## src/rtl/booth4_seq_mult_if.sv

```systemverilog
// Operand/product handshake bundle for the sequential radix-4 Booth multiplier.
// The master side supplies the operands and drains the product.
interface booth4_seq_mult_if #(
    parameter int WIDTH = 16
) ();
    logic                 in_valid;
    logic                 in_ready;
    logic [WIDTH-1:0]     a;
    logic [WIDTH-1:0]     b;
    logic                 signed_mode;
    logic                 out_valid;
    logic                 out_ready;
    logic [2*WIDTH-1:0]   product;

    modport master (
        output in_valid, a, b, signed_mode, out_ready,
        input  in_ready, out_valid, product
    );

    modport slave (
        input  in_valid, a, b, signed_mode, out_ready,
        output in_ready, out_valid, product
    );
endinterface

```

## src/rtl/booth4_seq_mult.sv

```systemverilog
// Iterative radix-4 modified-Booth multiplier, one digit per clock, signed or unsigned.
// Shift-left organisation: the multiplicand moves up two bits per digit while the multiplier moves down.
//
// state | meaning
// IDLE  | waiting for an operand pair, in_ready = 1
// CALC  | accumulating ITER Booth digits, then one cycle to load product
// DONE  | product valid, waiting for out_ready
module booth4_seq_mult #(
    parameter int WIDTH = 16
) (
    input  logic             clk,
    input  logic             rst,
    booth4_seq_mult_if.slave bus
);
    localparam int EXT   = WIDTH + 2;
    localparam int ITER  = WIDTH / 2 + 1;
    localparam int ACC_W = 2 * WIDTH + 4;
    localparam int CNT_W = $clog2(ITER + 1);

    typedef enum logic [1:0] {
        IDLE = 2'd0,
        CALC = 2'd1,
        DONE = 2'd2
    } state_t;

    state_t               state_q, state_d;
    logic [CNT_W-1:0]     cnt_q, cnt_d;
    logic [ACC_W-1:0]     acc_q, acc_d;
    logic [ACC_W-1:0]     mcand_q, mcand_d;
    logic [EXT:0]         mplr_q, mplr_d;
    logic [2*WIDTH-1:0]   product_q, product_d;

    logic [EXT-1:0]       a_ext;
    logic [EXT-1:0]       b_ext;
    logic [2:0]           digit;
    logic                 pp_one;
    logic                 pp_two;
    logic                 pp_neg;
    logic [ACC_W-1:0]     pp_mag;
    logic [ACC_W-1:0]     addend;

    assign a_ext = {{2{bus.signed_mode & bus.a[WIDTH-1]}}, bus.a};
    assign b_ext = {{2{bus.signed_mode & bus.b[WIDTH-1]}}, bus.b};

    // Booth flags: 111 and 000 give zero, so negate is masked when both low bits are set
    assign digit  = mplr_q[2:0];
    assign pp_one = digit[1] ^ digit[0];
    assign pp_two = (digit == 3'b011) || (digit == 3'b100);
    assign pp_neg = digit[2] & ~(digit[1] & digit[0]);
    assign pp_mag = pp_two ? (mcand_q << 1) : (pp_one ? mcand_q : '0);
    assign addend = pp_neg ? ~pp_mag : pp_mag;

    always_ff @(posedge clk) begin
        if (rst) begin
            state_q   <= IDLE;
            cnt_q     <= '0;
            acc_q     <= '0;
            mcand_q   <= '0;
            mplr_q    <= '0;
            product_q <= '0;
        end else begin
            state_q   <= state_d;
            cnt_q     <= cnt_d;
            acc_q     <= acc_d;
            mcand_q   <= mcand_d;
            mplr_q    <= mplr_d;
            product_q <= product_d;
        end
    end

    always_comb begin
        state_d   = state_q;
        cnt_d     = cnt_q;
        acc_d     = acc_q;
        mcand_d   = mcand_q;
        mplr_d    = mplr_q;
        product_d = product_q;
        case (state_q)
            IDLE: begin
                if (bus.in_valid) begin
                    state_d = CALC;
                    cnt_d   = CNT_W'(ITER);
                    acc_d   = '0;
                    mcand_d = {{(ACC_W-EXT){a_ext[EXT-1]}}, a_ext};
                    mplr_d  = {b_ext, 1'b0};
                end
            end
            CALC: begin
                if (cnt_q == '0) begin
                    state_d   = DONE;
                    product_d = acc_q[2*WIDTH-1:0];
                end else begin
                    acc_d   = acc_q + addend + ACC_W'(pp_neg);
                    mcand_d = mcand_q << 2;
                    mplr_d  = mplr_q >> 2;
                    cnt_d   = cnt_q - CNT_W'(1);
                end
            end
            DONE: begin
                if (bus.out_ready) state_d = IDLE;
            end
            default: state_d = IDLE;
        endcase
    end

    assign bus.in_ready  = (state_q == IDLE);
    assign bus.out_valid = (state_q == DONE);
    assign bus.product   = product_q;
endmodule

```

## src/flat_wrapper.sv

```systemverilog
// flat-port wrapper written by rule: the top's interface ports become plain ports
module booth4_seq_mult_flat 
#(
    parameter int WIDTH = 16
)
  (clk, rst, bus_in_valid, bus_a, bus_b, bus_signed_mode, bus_out_ready, bus_in_ready, bus_out_valid, bus_product);
  booth4_seq_mult_if #(.WIDTH(WIDTH)) bus_i ();
  input  logic clk;
  input  logic rst;
  input wire logic [$bits(bus_i.in_valid)-1:0] bus_in_valid;
  input wire logic [$bits(bus_i.a)-1:0] bus_a;
  input wire logic [$bits(bus_i.b)-1:0] bus_b;
  input wire logic [$bits(bus_i.signed_mode)-1:0] bus_signed_mode;
  input wire logic [$bits(bus_i.out_ready)-1:0] bus_out_ready;
  output wire logic [$bits(bus_i.in_ready)-1:0] bus_in_ready;
  output wire logic [$bits(bus_i.out_valid)-1:0] bus_out_valid;
  output wire logic [$bits(bus_i.product)-1:0] bus_product;
  assign bus_i.in_valid = bus_in_valid;
  assign bus_i.a = bus_a;
  assign bus_i.b = bus_b;
  assign bus_i.signed_mode = bus_signed_mode;
  assign bus_i.out_ready = bus_out_ready;
  assign bus_in_ready = bus_i.in_ready;
  assign bus_out_valid = bus_i.out_valid;
  assign bus_product = bus_i.product;
  booth4_seq_mult #(.WIDTH(WIDTH)) u_core (.clk(clk), .rst(rst), .bus(bus_i));
endmodule
```

## config.mk

```make
export PLATFORM = asap7
export DESIGN_NAME = booth4_seq_mult_flat
export DESIGN_NICKNAME = d
export VERILOG_FILES = /design/src/rtl/booth4_seq_mult_if.sv /design/src/rtl/booth4_seq_mult.sv /design/src/flat_wrapper.sv
export SDC_FILE = /design/constraint.sdc
export NUM_CORES = 1
export LEC_CHECK = 0
export ABC_AREA = 1
export BUFFER_PORTS_ARGS = -buffer_cell BUFx3_ASAP7_75t_R
export CORE_MARGIN = 1
export CORE_UTILIZATION = 56
export CORNER = WC
export DETAILED_ROUTE_END_ITERATION = 10
export PLACE_DENSITY = 0.82
export SLEW_MARGIN = 25
export SYNTH_ARGS = -nofsm -noshare
export SYNTH_HDL_FRONTEND = slang
export SYNTH_SLANG_ARGS = --single-unit
```

## constraint.sdc

```tcl
# times in ps, capacitances in fF
create_clock -name clk -period 710 [get_ports clk]
set_clock_uncertainty 10 [all_clocks]
set_input_delay 142 -clock clk [delete_from_list [all_inputs] [get_ports clk]]
set_output_delay 142 -clock clk [all_outputs]
set_load 1 [all_outputs]
```

* Word-level counts from Yosys, hierarchy flattened
Cells that the tools add are included.
** Word-level totals
- Bits of input ports :: 37
- Output and inout bits :: 34
- Memories kept :: 0
- Bits in latches :: 0
- Memory bits (read-only) :: 0
- RAM bits :: 0
- Flip-flop bits (word level) :: 129
** Operators by class
- Reduce and logical (&&, ||, !) cells :: 7
- $lt $le $gt $ge :: 0
- $mul :: 0
- Bitwise logic cells :: 7
- Div/mod/pow operators :: 0
- Shift-type cells :: 0
- Muxes and demuxes :: 19
- Add/subtract/negate cells :: 3
- Eq/ne operators :: 8
** Operator list (number)
- 36-bit 2-to-1 mux :: 7
- 36-bit one-hot mux with 2 select lines :: 2
- 19-bit 2-to-1 mux :: 2
- 19-bit one-hot mux with 2 select lines :: 1
- 36-bit by 1-bit adder with 36-bit output :: 1
- 36-bit adder :: 1
- 36-bit inverter :: 1
- 4-bit 2-to-1 mux :: 2
- 4-bit one-hot mux with 2 select lines :: 1
- 2-bit 2-to-1 mux :: 3
- 2-bit inequality test (second input constant) :: 3
- 2-bit one-hot mux with 3 select lines :: 1
- 3-bit AND reduction :: 2
- 1-bit bitwise AND :: 4
- 4-bit zero test :: 1
- 4-bit by 1-bit subtractor with 4-bit output (second input constant) :: 1
- 3-bit by 2-bit equality test with 1-bit output (second input constant) :: 1
- 3-bit equality test (second input constant) :: 1
- 2-bit by 1-bit equality test with 1-bit output (second input constant) :: 1
- 2-bit equality test (second input constant) :: 1
- 2-bit zero test :: 1
- 2-bit by 1-bit inequality test with 1-bit output (second input constant) :: 1
- 2-bit AND reduction :: 1
- 2-bit nonzero test :: 1
- other kinds (3) :: 3

* Depth between registers and ports, before layout
Gate-level depths: netlist of run 1.
- Word-level depth :: 9
- Mapped depth :: 18

* Least setup slack after synthesis of run 1
OpenSTA, ideal clock, no wires.
- Kind :: reg-to-reg
- Start :: register u_core.mplr_q[0]
- End :: register u_core.acc_q[22]
- Required time :: 670.1 ps
- Arrival :: 652.1 ps
- Setup time :: 29.9 ps
- Path slack :: 18.0 ps
- Buffers on the path :: 1
- Stages on the path, launching flop included :: 17
- Path through :: DFFHQNx1 -> NAND2x1 -> INVx1 -> OAI21x1 -> BUFx2 -> OAI21x1 -> XOR2x2 -> FAx1 -> INVx1 -> NAND3x1 -> OAI21x1 -> AOI21x1 -> OAI21x1 -> AND2x2 -> OAI21x1 -> NAND2x1 -> AOI21x1
** Between the ends
- Longest elaborated chain between the ends :: 9
- Elaborated cells between the ends (all ways) :: 15
- Those cells by class :: add/sub: 2; eq/ne: 2; mux: 5; bitwise: 5; reduce/logical: 1
** RTL lines
- from (decl) :: RTL line booth4_seq_mult.sv:30 : logic [EXT:0] mplr_q, mplr_d;
- from (signal assigned) :: RTL line booth4_seq_mult.sv:66 : mplr_q <= mplr_d;
- 3-bit by 2-bit equality test with 1-bit output, or another cell as far along :: RTL line booth4_seq_mult.sv:48 : assign pp_two = (digit == 3'b011) || (digit == 3'b100);
- 1-bit logical OR or 36-bit 2-to-1 mux (tied branches) :: RTL line booth4_seq_mult.sv:48, booth4_seq_mult.sv:50
- 36-bit 2-to-1 mux :: RTL line booth4_seq_mult.sv:50 : assign pp_mag = pp_two ? (mcand_q << 1) : (pp_one ? mcand_q : '0);
- 36-bit inverter :: RTL line booth4_seq_mult.sv:51 : assign addend = pp_neg ? ~pp_mag : pp_mag;
- 36-bit 2-to-1 mux :: RTL line booth4_seq_mult.sv:51
- 36-bit adder :: RTL line booth4_seq_mult.sv:93 : acc_d = acc_q + addend + ACC_W'(pp_neg);
- 36-bit by 1-bit adder with 36-bit output (*) :: RTL line booth4_seq_mult.sv:93
- 36-bit 2-to-1 mux (*) :: RTL line booth4_seq_mult.sv:89 : if (cnt_q == '0) begin
- 36-bit one-hot mux with 2 select lines (*) :: RTL line booth4_seq_mult.sv:78 : case (state_q)
- to (signal assigned) :: RTL line booth4_seq_mult.sv:57 : acc_q <= '0;
- to (signal assigned) :: RTL line booth4_seq_mult.sv:64 : acc_q <= acc_d;
- to (decl) :: RTL line booth4_seq_mult.sv:28 : logic [ACC_W-1:0] acc_q, acc_d;
Every way passes the cells marked *; elsewhere a longest branch is shown, timed or not. The select of a mux whose other input is x is not followed.
A chain may end at the register's enable or synchronous reset.

* Worst setup path in the final report of run 1
- Start :: register u_core.mplr_q[1]
- End :: register u_core.acc_q[23]
The elaborated chain is that of the path after synthesis.

==> results.py, run 1 <==
metrics = {
    "sta": {
        "setup_viol": 0,
        "final.period_utilization": 0.993,
        "min_period_ps": 705,
        "hold_slack_ps": 54.8,
        "setup_slack_ps": 5.32,
        "rsz0062_at_grt": "true",
        "maxSlewViolCount": 0,
        "worst_slew_pin_slew_ps": 205,
        "clock.fmax_mhz": 1420,
        "relSlewSlack": 0.360,
        "hold_viol": 0,
    },
    "route": {
        "wl_per_cell_um": 2.07,
        "wl_m3_um": 1610,
        "vias_per_cell": 7.37,
        "drtIter0Drc": 176,
        "drc": 0,
        "wl_m2_um": 1280,
        "postRouteAntennaNets": 0,
        "dr_total_vias": 12100,
        "route.m4.wl_um": 418,
        "top_layer": "M5",
        "wl_um": 3380,
        "first_pass_iters": 4,
    },
    "global_routing": {
        "grt_pass1_wl_um": 5360,
        "grt_max_degree": 55,
        "grt_use_total": 0.116,
        "grt_pass1_vias": 10800,
        "gr-total-overflow": 0,
    },
    "min_path": {
        "hold_depth": 2,
        "hold_path.class": "input pin to flop",
        "hp-start": "rst",
        "hold_end": "u_core.acc_q[20]$_SDFFE_PP0P_",
    },
    "synth": {
        "synthesis.area_um2": 159,
        "yosysWarnings": 1,
        "synth-async-reset-ratio": 0,
        "synth.area.top_cells": "DFFHQNx1, OAI21x1, AOI21x1",
        "netlist_instances": 1430,
        "synth_fp_nets": 1468,
        "ys_top_cells_by_count": "NAND2x1, INVx1, OAI21x1, AOI21x1, NOR2x1",
        "synth.distinct_cells": 33,
        "ys_ff_latch": 120,
        "seq_area_frac_synth": 0.220,
        "yosysMostFrequentCell": "NAND2x1",
        "yosysTopAreaCellShare": 0.220,
        "avgSynthCellArea_um2": 0.111,
        "synth_ff_type": "DFFHQNx1",
        "yosysTopAreaCell": "DFFHQNx1",
    },
    "flow_run": {
        "max_cap_violations": 0,
    },
    "floorplanning": {
        "die_y_um": 18.8,
        "rows": 62,
        "placeableCoreArea_um2": 281,
        "fp.dieArea_um2": 355,
        "io_pins": 71,
        "start_util": 0.565,
        "die-width_um": 18.8,
    },
    "critical_path": {
        "cp-start-kind": "flop",
        "reg2reg_to": "u_core.acc_q[23]$_SDFFE_PP0P_",
        "cpMaxStageDelayCell": "DFFHQNx1",
        "r2r_setup_slack_ps": 5,
        "required_ps": 799,
        "cp.arrival_ps": 794,
        "cp_max_fo": 13,
        "critical-path-top-delay-family": "compound AO/OA/AOI/OAI gates",
        "cp_cell_sequence": "XOR2x2 -> BUFx12f -> NAND2x2 -> OAI21x1 -> NAND2x1 -> AOI21x1 -> BUFx2 -> OAI21x1 -> NOR2x1 -> OAI21x1 -> OAI21x1 -> AND2x2 -> OAI21x1 -> NAND2x1 -> AOI21x1",
        "path_common_cell": "OAI21x1",
        "crit_buf_inv": 2,
        "rr_worst_depth": 15,
        "r2r-start": "u_core.mplr_q[1]$_SDFFE_PP0P_",
        "end_kind": "flop",
        "crit_type": "flop to flop",
        "slowest_delay_ps": 103,
    },
    "layout": {
        "fillCellCount": 1328,
        "fin_cells": 1637,
        "finalInstanceArea_um2": 176,
        "diodes": 0,
        "nets": 1538,
        "synthToLayoutAreaGrowth_pct": 10.5,
        "drive_gt1_frac": 0.273,
    },
    "clock_tree": {
        "clk_pin_slew_ps": 25,
        "h-tree-depth": 4,
        "clock_latency_ps": 127,
        "cts_sinks": 120,
        "cts_max_path_buffers": 2,
        "tritoncts": "built",
        "postCtsHoldBufs": 0,
        "ctsRootBufferMaster": "BUFx4",
        "numCtsBuffers": 17,
    },
    "power_and_ir_drop": {
        "irDropWorstVdd_mv": 1.75,
        "power_density_mw_per_mm2": 3840,
        "power.leakage_uw": 2.29,
    },
    "placed_design": {
        "gp_congestion": 0.596,
        "dp_cells": 1579,
        "port_buffers": 70,
        "dp_slack_ps": -9.57,
        "hpwl_um": 2690,
        "placed_cell_area_um2": 165,
    },
    "outcome": {
        "status": "finished clean",
    },
}
## placed cells by master, fill, tap and decap left out, types with 32 or more instances in the layout
cell / n
NAND2x1: 191
INVx1: 186
OAI21x1: 182
AOI21x1: 179
NOR2x1: 127
DFFHQNx1: 120
BUFx2: 84
BUFx3: 82
OA211x2: 63
AND2x2: 49
NAND2x2: 39
AO21x1: 36
AO221x1: 32
## through the flow
stage | setup TNS [ps] | utilization | total power (uW)
final | 0 | 0.624 | 675
after detailed placement | -13.2 | 0.588 | 445
after global placement | 0 | 0.588 | 441
after CTS | 0 | 0.612 | 662
after floorplan | 0 | - | 417
after global routing | -124 | 0.624 | 693
## area by class of cell
class                   count  area [um2]  area share
clock buffers              25        5.99      0.0341
well taps                 124        3.62      0.0206
repair buffers            183        15.9      0.0904
flip-flops and latches    120        35.0       0.199
inverters                 199        8.97      0.0511
multi-input cells         979         105       0.601
clock inverters             7       0.685     0.00390
## sequential cells by signal (all words and copies together) (netlist names)
| signal | count |
|---|---|
| u_core.cnt_q | 4 |
| u_core.bus.product | 32 |
| u_core.state_q | 2 |
| u_core.mplr_q | 18 |
| u_core.mcand_q | 32 |
| u_core.acc_q | 32 |
## routing by layer
metal  vias up  track usage
M1        4793            -
M2        6408        0.286
M3         797        0.223
M4          63       0.0276
M5           0       0.0279
M6           0            0
M7           -            0
## report_power, final
| part | internal, uW | switching, uW | total [uW] | leakage, uW |
|---|---|---|---|---|
| Sequential | 184 | 11.0 | 196 | 0.318 |
| Combinational | 99.1 | 157 | 258 | 1.83 |
| Clock | 146 | 74.6 | 221 | 0.139 |
| Total | 429 | 243 | 675 | 2.29 |
## worst reg2reg max path, stage delays in order, from the launching register on
cell and delay, ps:
DFFHQNx1 103, XOR2x2 79, BUFx12f 48, NAND2x2 42
OAI21x1 37, NAND2x1 38, AOI21x1 35, BUFx2 45
OAI21x1 32, NOR2x1 26, OAI21x1 37, OAI21x1 42
AND2x2 45, OAI21x1 22, NAND2x1 19, AOI21x1 19
## worst max-delay path by stage
| stage | startpoint | to | slack (ps) | cells after the start |
|---|---|---|---|---|
| floorplan | u_core.mplr_q[0]$_SDFFE_PP0P_ | u_core.acc_q[22]$_SDFFE_PP0P_ | 18 | 16 |
| global placement | u_core.mplr_q[1]$_SDFFE_PP0P_ | u_core.acc_q[29]$_SDFFE_PP0P_ | 12 | 18 |
| detailed placement | u_core.mplr_q[1]$_SDFFE_PP0P_ | u_core.acc_q[29]$_SDFFE_PP0P_ | -10 | 18 |
| CTS | u_core.mplr_q[0]$_SDFFE_PP0P_ | u_core.acc_q[30]$_SDFFE_PP0P_ | 2 | 16 |
| global route | u_core.mplr_q[1]$_SDFFE_PP0P_ | u_core.acc_q[22]$_SDFFE_PP0P_ | -20 | 17 |
| finish | u_core.mplr_q[1]$_SDFFE_PP0P_ | u_core.acc_q[23]$_SDFFE_PP0P_ | 5 | 15 |
## logic make-up after synthesis
group,Yosys count,share of synthesized area
adders and majority gates,1,0.00129
buffers and inverters,331,0.123
AOI/OAI and AO/OA,507,0.371
and+or+nand+nor,458,0.271
xor gates and xnor gates,13,0.0131
DFF,120,0.220
## what timing repair did
item | 4_1_cts | 5_1_grt
cloned | 0 | 0
resized for setup | 1 | 32
setup buffers | 3 | 21
setup endpoints to repair | 6 | 19
pin swaps | 2 | 23
No activity file was read; power rests on OpenSTA's default activity.
==> run 2, diff against run 1 <==
--- a/config.mk
+++ b/config.mk
@@ -8,10 +8,10 @@
 export ABC_AREA = 1
 export BUFFER_PORTS_ARGS = -buffer_cell BUFx3_ASAP7_75t_R
 export CORE_MARGIN = 1
-export CORE_UTILIZATION = 56
+export CORE_UTILIZATION = 25
 export CORNER = WC
 export DETAILED_ROUTE_END_ITERATION = 10
-export PLACE_DENSITY = 0.82
+export PLACE_DENSITY = 0.46
 export SLEW_MARGIN = 25
 export SYNTH_ARGS = -nofsm -noshare
 export SYNTH_HDL_FRONTEND = slang
==> run 2 against run 1 <==
Compared with the run above: clock-buffer cell count grew 2; critical path depth grew 2; worst hold slack gained 17 ps; sequential power is essentially flat.
==> results.py, run 2 (same netlist as run 1, synthesis figures left out) <==
metrics = {
    "clock_tree": {
        "clock_latency_ps": 120,
        "tritoncts": "built",
        "clk_pin_slew_ps": 18,
        "cts_sinks": 120,
        "numCtsBuffers": 17,
        "h-tree-depth": 4,
        "postCtsHoldBufs": 0,
        "ctsRootBufferMaster": "BUFx8",
        "cts_max_path_buffers": 2,
    },
    "layout": {
        "drive_gt1_frac": 0.295,
        "diodes": 0,
        "final_common_cell": "NAND2x1",
        "multi_input_area_um2": 105,
        "regArea_um2": 35.0,
        "fin_cells": 1797,
        "mostFrequentLayoutCells": "NAND2x1, INVx1, OAI21x1",
        "fillCellCount": 2918,
        "synthToLayoutAreaGrowth_pct": 16.2,
        "nets": 1589,
    },
    "flow_run": {
        "max_cap_violations": 0,
    },
    "min_path": {
        "hold_path.class": "input pin to flop",
        "hp-start": "rst",
        "hold_depth": 2,
        "hold_end": "u_core.acc_q[22]$_SDFFE_PP0P_",
    },
    "critical_path": {
        "cp.arrival_ps": 783,
        "crit_type": "flop to flop",
        "end_kind": "flop",
        "cp-start-kind": "flop",
        "required_ps": 788,
        "r2r-start": "u_core.mplr_q[0]$_SDFFE_PP0P_",
        "reg2reg_to": "u_core.acc_q[30]$_SDFFE_PP0P_",
        "cp-startpoint": "u_core.mplr_q[0]$_SDFFE_PP0P_",
        "rr_worst_depth": 17,
        "r2r_setup_slack_ps": 4,
        "cp_max_fo": 13,
    },
    "global_routing": {
        "gr-total-overflow": 0,
        "grt_pass1_vias": 10800,
        "grt_pass1_wl_um": 6150,
        "grt_max_degree": 51,
        "grt_use_total": 0.0681,
    },
    "floorplanning": {
        "placeableCoreArea_um2": 632,
        "die_y_um": 27.2,
        "die-width_um": 27.2,
        "start_util": 0.251,
        "io_pins": 71,
        "rows": 93,
        "fp.dieArea_um2": 740,
    },
    "sta": {
        "rsz0062_at_grt": "true",
        "hold_viol": 0,
        "setup_slack_ps": 4.23,
        "min_period_ps": 706,
        "maxSlewViolCount": 0,
        "worst_slew_pin_slew_ps": 222,
        "clock.fmax_mhz": 1420,
        "relSlewSlack": 0.307,
        "final.period_utilization": 0.994,
        "setup_viol": 0,
    },
    "route": {
        "wl_um": 4040,
        "drc": 0,
        "first_pass_iters": 4,
        "postRouteAntennaNets": 0,
        "vias_per_cell": 6.68,
        "dr_total_vias": 12000,
        "drtIter0Drc": 210,
        "wl_per_cell_um": 2.25,
    },
    "placed_design": {
        "gp_congestion": 0.576,
        "hpwl_um": 3280,
        "port_buffers": 70,
        "dp_slack_ps": -20.3,
        "dp_cells": 1736,
    },
    "power_and_ir_drop": {
        "power.leakage_uw": 2.43,
        "irDropWorstVdd_mv": 1.92,
        "power_density_mw_per_mm2": 3980,
    },
    "outcome": {
        "status": "finished clean",
    },
}
run 2: cell types whose count changed in the layout (fill, tap and decap cells not counted), moves of 2 or more:
cell / change
BUFx2: +39
BUFx3: +11
BUFx10: -17
INVx6: -2
INVx5: -3
BUFx4f: -2
NOR2x2: -2
NOR2x1: +2
BUFx6f: +4
BUFx16f: +17
INVx3: +2
run 2: how the worst max path moves through the flow:
| stage | to | slack [ps] | depth (start not counted) |
|---|---|---|---|
| 2_1_floorplan | u_core.acc_q[22]$_SDFFE_PP0P_ | 18 | 16 |
| 3_3_place_gp | u_core.acc_q[29]$_SDFFE_PP0P_ | -17 | 17 |
| 3_5_place_dp | u_core.acc_q[29]$_SDFFE_PP0P_ | -20 | 19 |
| 4_1_cts | u_core.acc_q[29]$_SDFFE_PP0P_ | 1 | 17 |
| 5_1_grt | u_core.acc_q[30]$_SDFFE_PP0P_ | -19 | 16 |
| 6_report | u_core.acc_q[30]$_SDFFE_PP0P_ | 4 | 17 |
run 2: power by group:
part | total, uW | leakage, uW | switching (uW) | internal [uW]
combinational | 268 | 1.94 | 161 | 106
sequential | 197 | 0.318 | 11.2 | 185
clock | 270 | 0.176 | 81.4 | 188
run 2: area by class of cell:
| class | instances | area share |
|---|---|---|
| flip-flops and latches | 120 | 0.190 |
| multi-input cells | 979 | 0.570 |
| inverters | 199 | 0.0486 |
| well taps | 233 | 0.0368 |
| clock buffers | 27 | 0.0425 |
| clock inverters | 5 | 0.00332 |
| repair buffers | 234 | 0.109 |
run 2: routing by layer:
metal	vias up	wire [um]	GRT usage
M1	4895	-	-
M2	6617	1900	0.175
M3	439	1830	0.125
M4	58	246	0.0191
M5	0	61	0.0147
M6	0	0	0
M7	-	0	0
run 2: worst max-delay path: stages (launching register included):
cell and delay, ps:
DFFHQNx1 97, BUFx3 44, OAI21x1 23, OAI21x1 22, BUFx6f 39, BUFx2 35
OAI21x1 27, BUFx3 38, NOR2x1 17, OAI21x1 34, NAND3x1 27, OAI21x1 53
AOI21x1 45, OAI21x1 51, NAND2x1 28, NAND3x1 23, NAND2x1 29, AOI21x1 24
run 2: repair_timing:
action	in CTS	in global routing
gates resized for setup	8	20
setup buffers	3	24
endpoints found under the setup margin	4	17
cloned	0	0
pin swaps	4	20
run 2: through the flow:
| stage | hold slack [ps] | util | power (uW) | cell area (um2) | setup TNS, ps |
|---|---|---|---|---|---|
| floorplan | 91.0 | - | 417 | 159 | 0 |
| global placement | 93.8 | 0.273 | 461 | 172 | -17.0 |
| detailed placement | 93.4 | 0.273 | 462 | 172 | -37.7 |
| CTS | 60.8 | 0.287 | 734 | 181 | 0 |
| global route | 67.8 | 0.292 | 763 | 185 | -134 |
| finish | 71.6 | 0.292 | 735 | 185 | 0 |
==> run 3, diff against run 2 <==
--- a/config.mk
+++ b/config.mk
@@ -5,13 +5,14 @@
 export SDC_FILE = /design/constraint.sdc
 export NUM_CORES = 1
 export LEC_CHECK = 0
-export ABC_AREA = 1
+export ABC_AREA = 0
 export BUFFER_PORTS_ARGS = -buffer_cell BUFx3_ASAP7_75t_R
 export CORE_MARGIN = 1
 export CORE_UTILIZATION = 25
 export CORNER = WC
 export DETAILED_ROUTE_END_ITERATION = 10
 export PLACE_DENSITY = 0.46
+export SKIP_LAST_GASP = 1
 export SLEW_MARGIN = 25
 export SYNTH_ARGS = -nofsm -noshare
 export SYNTH_HDL_FRONTEND = slang
==> run 3 against run 2 <==
Compared with the run above: the flow now finishes with violations (setup timing); routed wire length down 21%; worst hold slack worse by 18 ps; register-to-register slack worse by 55 ps; non-clock buffer count up 52; power down 6.0%; sequential power about the same; final area down 13%; final cell count down 21%; setup slack worse by 55 ps; utilization up 1.7 points; die area down 16%; critical endpoint is now u_core.acc_q[26]$_SDFFE_PP0P_; largest power group unchanged.
==> results.py, run 3 <==
metrics = {
    "global_routing": {
        "grt_max_degree": 64,
        "grt_use_total": 0.0638,
        "gr-total-overflow": 0,
        "grt_pass1_wl_um": 4920,
        "grt_pass1_vias": 9214,
    },
    "layout": {
        "mostFrequentLayoutCells": "BUFx2, DFFHQNx1, BUFx3",
        "regArea_um2": 35.0,
        "nets": 1285,
        "synthToLayoutAreaGrowth_pct": 21.8,
        "fin_util": 0.309,
        "fillCellCount": 2392,
        "final_common_cell": "BUFx2",
        "drive_gt1_frac": 0.516,
        "multi_input_area_um2": 85.4,
        "diodes": 0,
    },
    "power_and_ir_drop": {
        "seqPwrFrac": 0.288,
        "switching_power_uw": 211,
        "irDropWorstVdd_mv": 1.63,
        "p_comb_frac": 0.355,
        "clkPwrFrac": 0.358,
        "intPower_uw": 477,
        "power.leakage_uw": 2.14,
        "power_density_mw_per_mm2": 4290,
        "swShare": 0.305,
        "finalPower_uw": 690,
    },
    "critical_path": {
        "cp-start-kind": "flop",
        "cp_max_fo": 6,
        "slowest_delay_ps": 101,
        "required_ps": 806,
        "crit_buf_inv": 4,
        "crit_type": "flop to flop",
        "critical-path-top-delay-family": "simple AND/OR/NAND/NOR gates",
        "end_kind": "flop",
        "cpMaxStageDelayCell": "DFFHQNx1",
        "cp.arrival_ps": 857,
        "cp_cell_sequence": "BUFx3 -> INVx2 -> AO32x1 -> AO21x1 -> INVx1 -> FAx1 -> AO32x1 -> AO33x2 -> OR5x1 -> AND5x1 -> OR3x1 -> NAND2x1 -> BUFx3 -> NAND2x1 -> AO21x1 -> OR2x2",
    },
    "min_path": {
        "hold_path.class": "input pin to flop",
    },
    "flow_run": {
        "max_cap_violations": 0,
    },
    "sta": {
        "setup_viol": 21,
        "relSlewSlack": 0.313,
        "maxSlewViolCount": 0,
        "clock.fmax_mhz": 1320,
        "setup_slack_ps": -50.4,
        "min_period_ps": 760,
        "hold_slack_ps": 53.3,
        "worst_slew_pin_slew_ps": 220,
        "rsz0062_at_grt": "true",
        "final.period_utilization": 1.07,
        "hold_viol": 0,
    },
    "synth": {
        "synth-xor-area-share": 0.0924,
        "synth-async-reset-ratio": 0,
        "avgSynthCellArea_um2": 0.126,
        "yosysTopAreaCell": "DFFHQNx1",
        "synth.area.top_cells": "DFFHQNx1, OA211x2, NAND2x1",
        "synth.distinct_cells": 45,
        "netlist_instances": 1049,
        "synthesis.area_um2": 132,
        "yosysTopAreaCellShare": 0.265,
        "yosys.area_share.simple": 0.248,
        "ys_top_cells_by_count": "DFFHQNx1, BUFx2, NAND2x1, INVx1",
        "synth_fp_nets": 1087,
        "synth_fa_ha_area_frac": 0.0264,
        "seq_area_frac_synth": 0.265,
        "synth_compound_area_frac": 0.275,
        "yosysMostFrequentCell": "DFFHQNx1",
        "synth_comb_area_leader": "compound AO/OA/AOI/OAI gates",
        "synth_ff_type": "DFFHQNx1",
        "ys_ff_latch": 120,
        "yosysWarnings": 1,
    },
    "clock_tree": {
        "clock_latency_ps": 117,
        "numCtsBuffers": 17,
        "clk_pin_slew_ps": 18,
        "tritoncts": "built",
        "ctsRootBufferMaster": "BUFx8",
        "h-tree-depth": 4,
        "cts_max_path_buffers": 2,
        "cts_sinks": 120,
        "postCtsHoldBufs": 0,
    },
    "route": {
        "drtIter0Drc": 229,
        "vias_per_cell": 6.91,
        "drc": 0,
        "route.m4.wl_um": 153,
        "postRouteAntennaNets": 0,
        "wl_per_cell_um": 2.22,
        "dr_total_vias": 9865,
        "top_layer": "M5",
        "wl_um": 3170,
        "first_pass_iters": 4,
        "wl_m2_um": 1490,
        "wl_m3_um": 1460,
    },
    "placed_design": {
        "port_buffers": 70,
        "gp_congestion": 0.560,
        "hpwl_um": 2430,
    },
    "outcome": {
        "violations": "setup timing",
        "status": "finished with violations",
    },
    "floorplanning": {
        "die_y_um": 25.0,
        "placeableCoreArea_um2": 521,
        "fp.dieArea_um2": 624,
        "rows": 84,
        "start_util": 0.254,
        "io_pins": 71,
        "die-width_um": 25.0,
    },
}
[run 3: repair_timing]
action                                  4_1_cts  5_1_grt
cloned                                        2        0
endpoints found under the hold margin         0        0
endpoints found under the setup margin       22       23
gates resized for setup                      22       16
setup buffers                                12        7
pin swaps                                    46       45
[run 3: power groups by stage]
| stage | Combinational (uW) | Clock (uW) | Sequential [uW] |
|---|---|---|---|
| 3_3_place_gp | 234 | 0 | 203 |
| 6_report | 245 | 247 | 198 |
| 3_5_place_dp | 234 | 0 | 203 |
| 4_1_cts | 244 | 252 | 199 |
| 5_1_grt | 258 | 259 | 200 |
| 2_1_floorplan | 181 | 0 | 200 |
[run 3: layer usage]
layer  track usage  up-vias
M3           0.119      259
M1               -     4078
M7               0        -
M2           0.155     5478
M6               0        0
M5          0.0170        0
M4          0.0200       50
[run 3: kinds of logic after synthesis]
logic type               count (synthesis)
AO/OA/AOI/OAI                          272
XOR/XNOR                                76
adder cells (fa/ha/maj)                 26
buffers and inverters                  198
flip-flops                             120
AND/OR/NAND/NOR                        357
[run 3: metrics by stage]
step	instances	setup slack (ps)	area (um2)	TNS [ps]
after CTS	1422	-44.3	160	-493
after floorplan	1049	-85.4	133	-537
after detailed placement	1377	-65.2	150	-751
after global placement	1377	-57.4	150	-649
after global routing	1428	-63.5	161	-938
final	1428	-50.4	161	-598
[run 3: worst paths after layout]
check	start	to	slack, ps	cells after the start
max	u_core.mplr_q[1]$_SDFFE_PP0P_	u_core.acc_q[26]$_SDFFE_PP0P_	-50	16
min	bus_a[0]	u_core.mcand_q[0]$_SDFFE_PP0P_	53	3
max reg2reg	u_core.mplr_q[1]$_SDFFE_PP0P_	u_core.acc_q[26]$_SDFFE_PP0P_	-50	16
min reg2reg	u_core.mplr_q[7]$_SDFFE_PP0P_	u_core.mplr_q[7]$_SDFFE_PP0P_	74	1
[run 3: area by class of cell]
class,instances,share of cell area
multi-input combinational,731,0.531
sequential,120,0.218
clock buffer,25,0.0433
clock inverter,7,0.00372
tap,168,0.0305
inverter,91,0.0252
timing repair buffer,286,0.148
[run 3: worst register-to-register path: stages, from the launching register on]
cell and delay (ps):
DFFHQNx1 101, BUFx3 43, INVx2 11, AO32x1 42, AO21x1 38, INVx1 22
FAx1 40, AO32x1 57, AO33x2 64, OR5x1 77, AND5x1 50, OR3x1 54
NAND2x1 28, BUFx3 35, NAND2x1 14, AO21x1 32, OR2x2 34
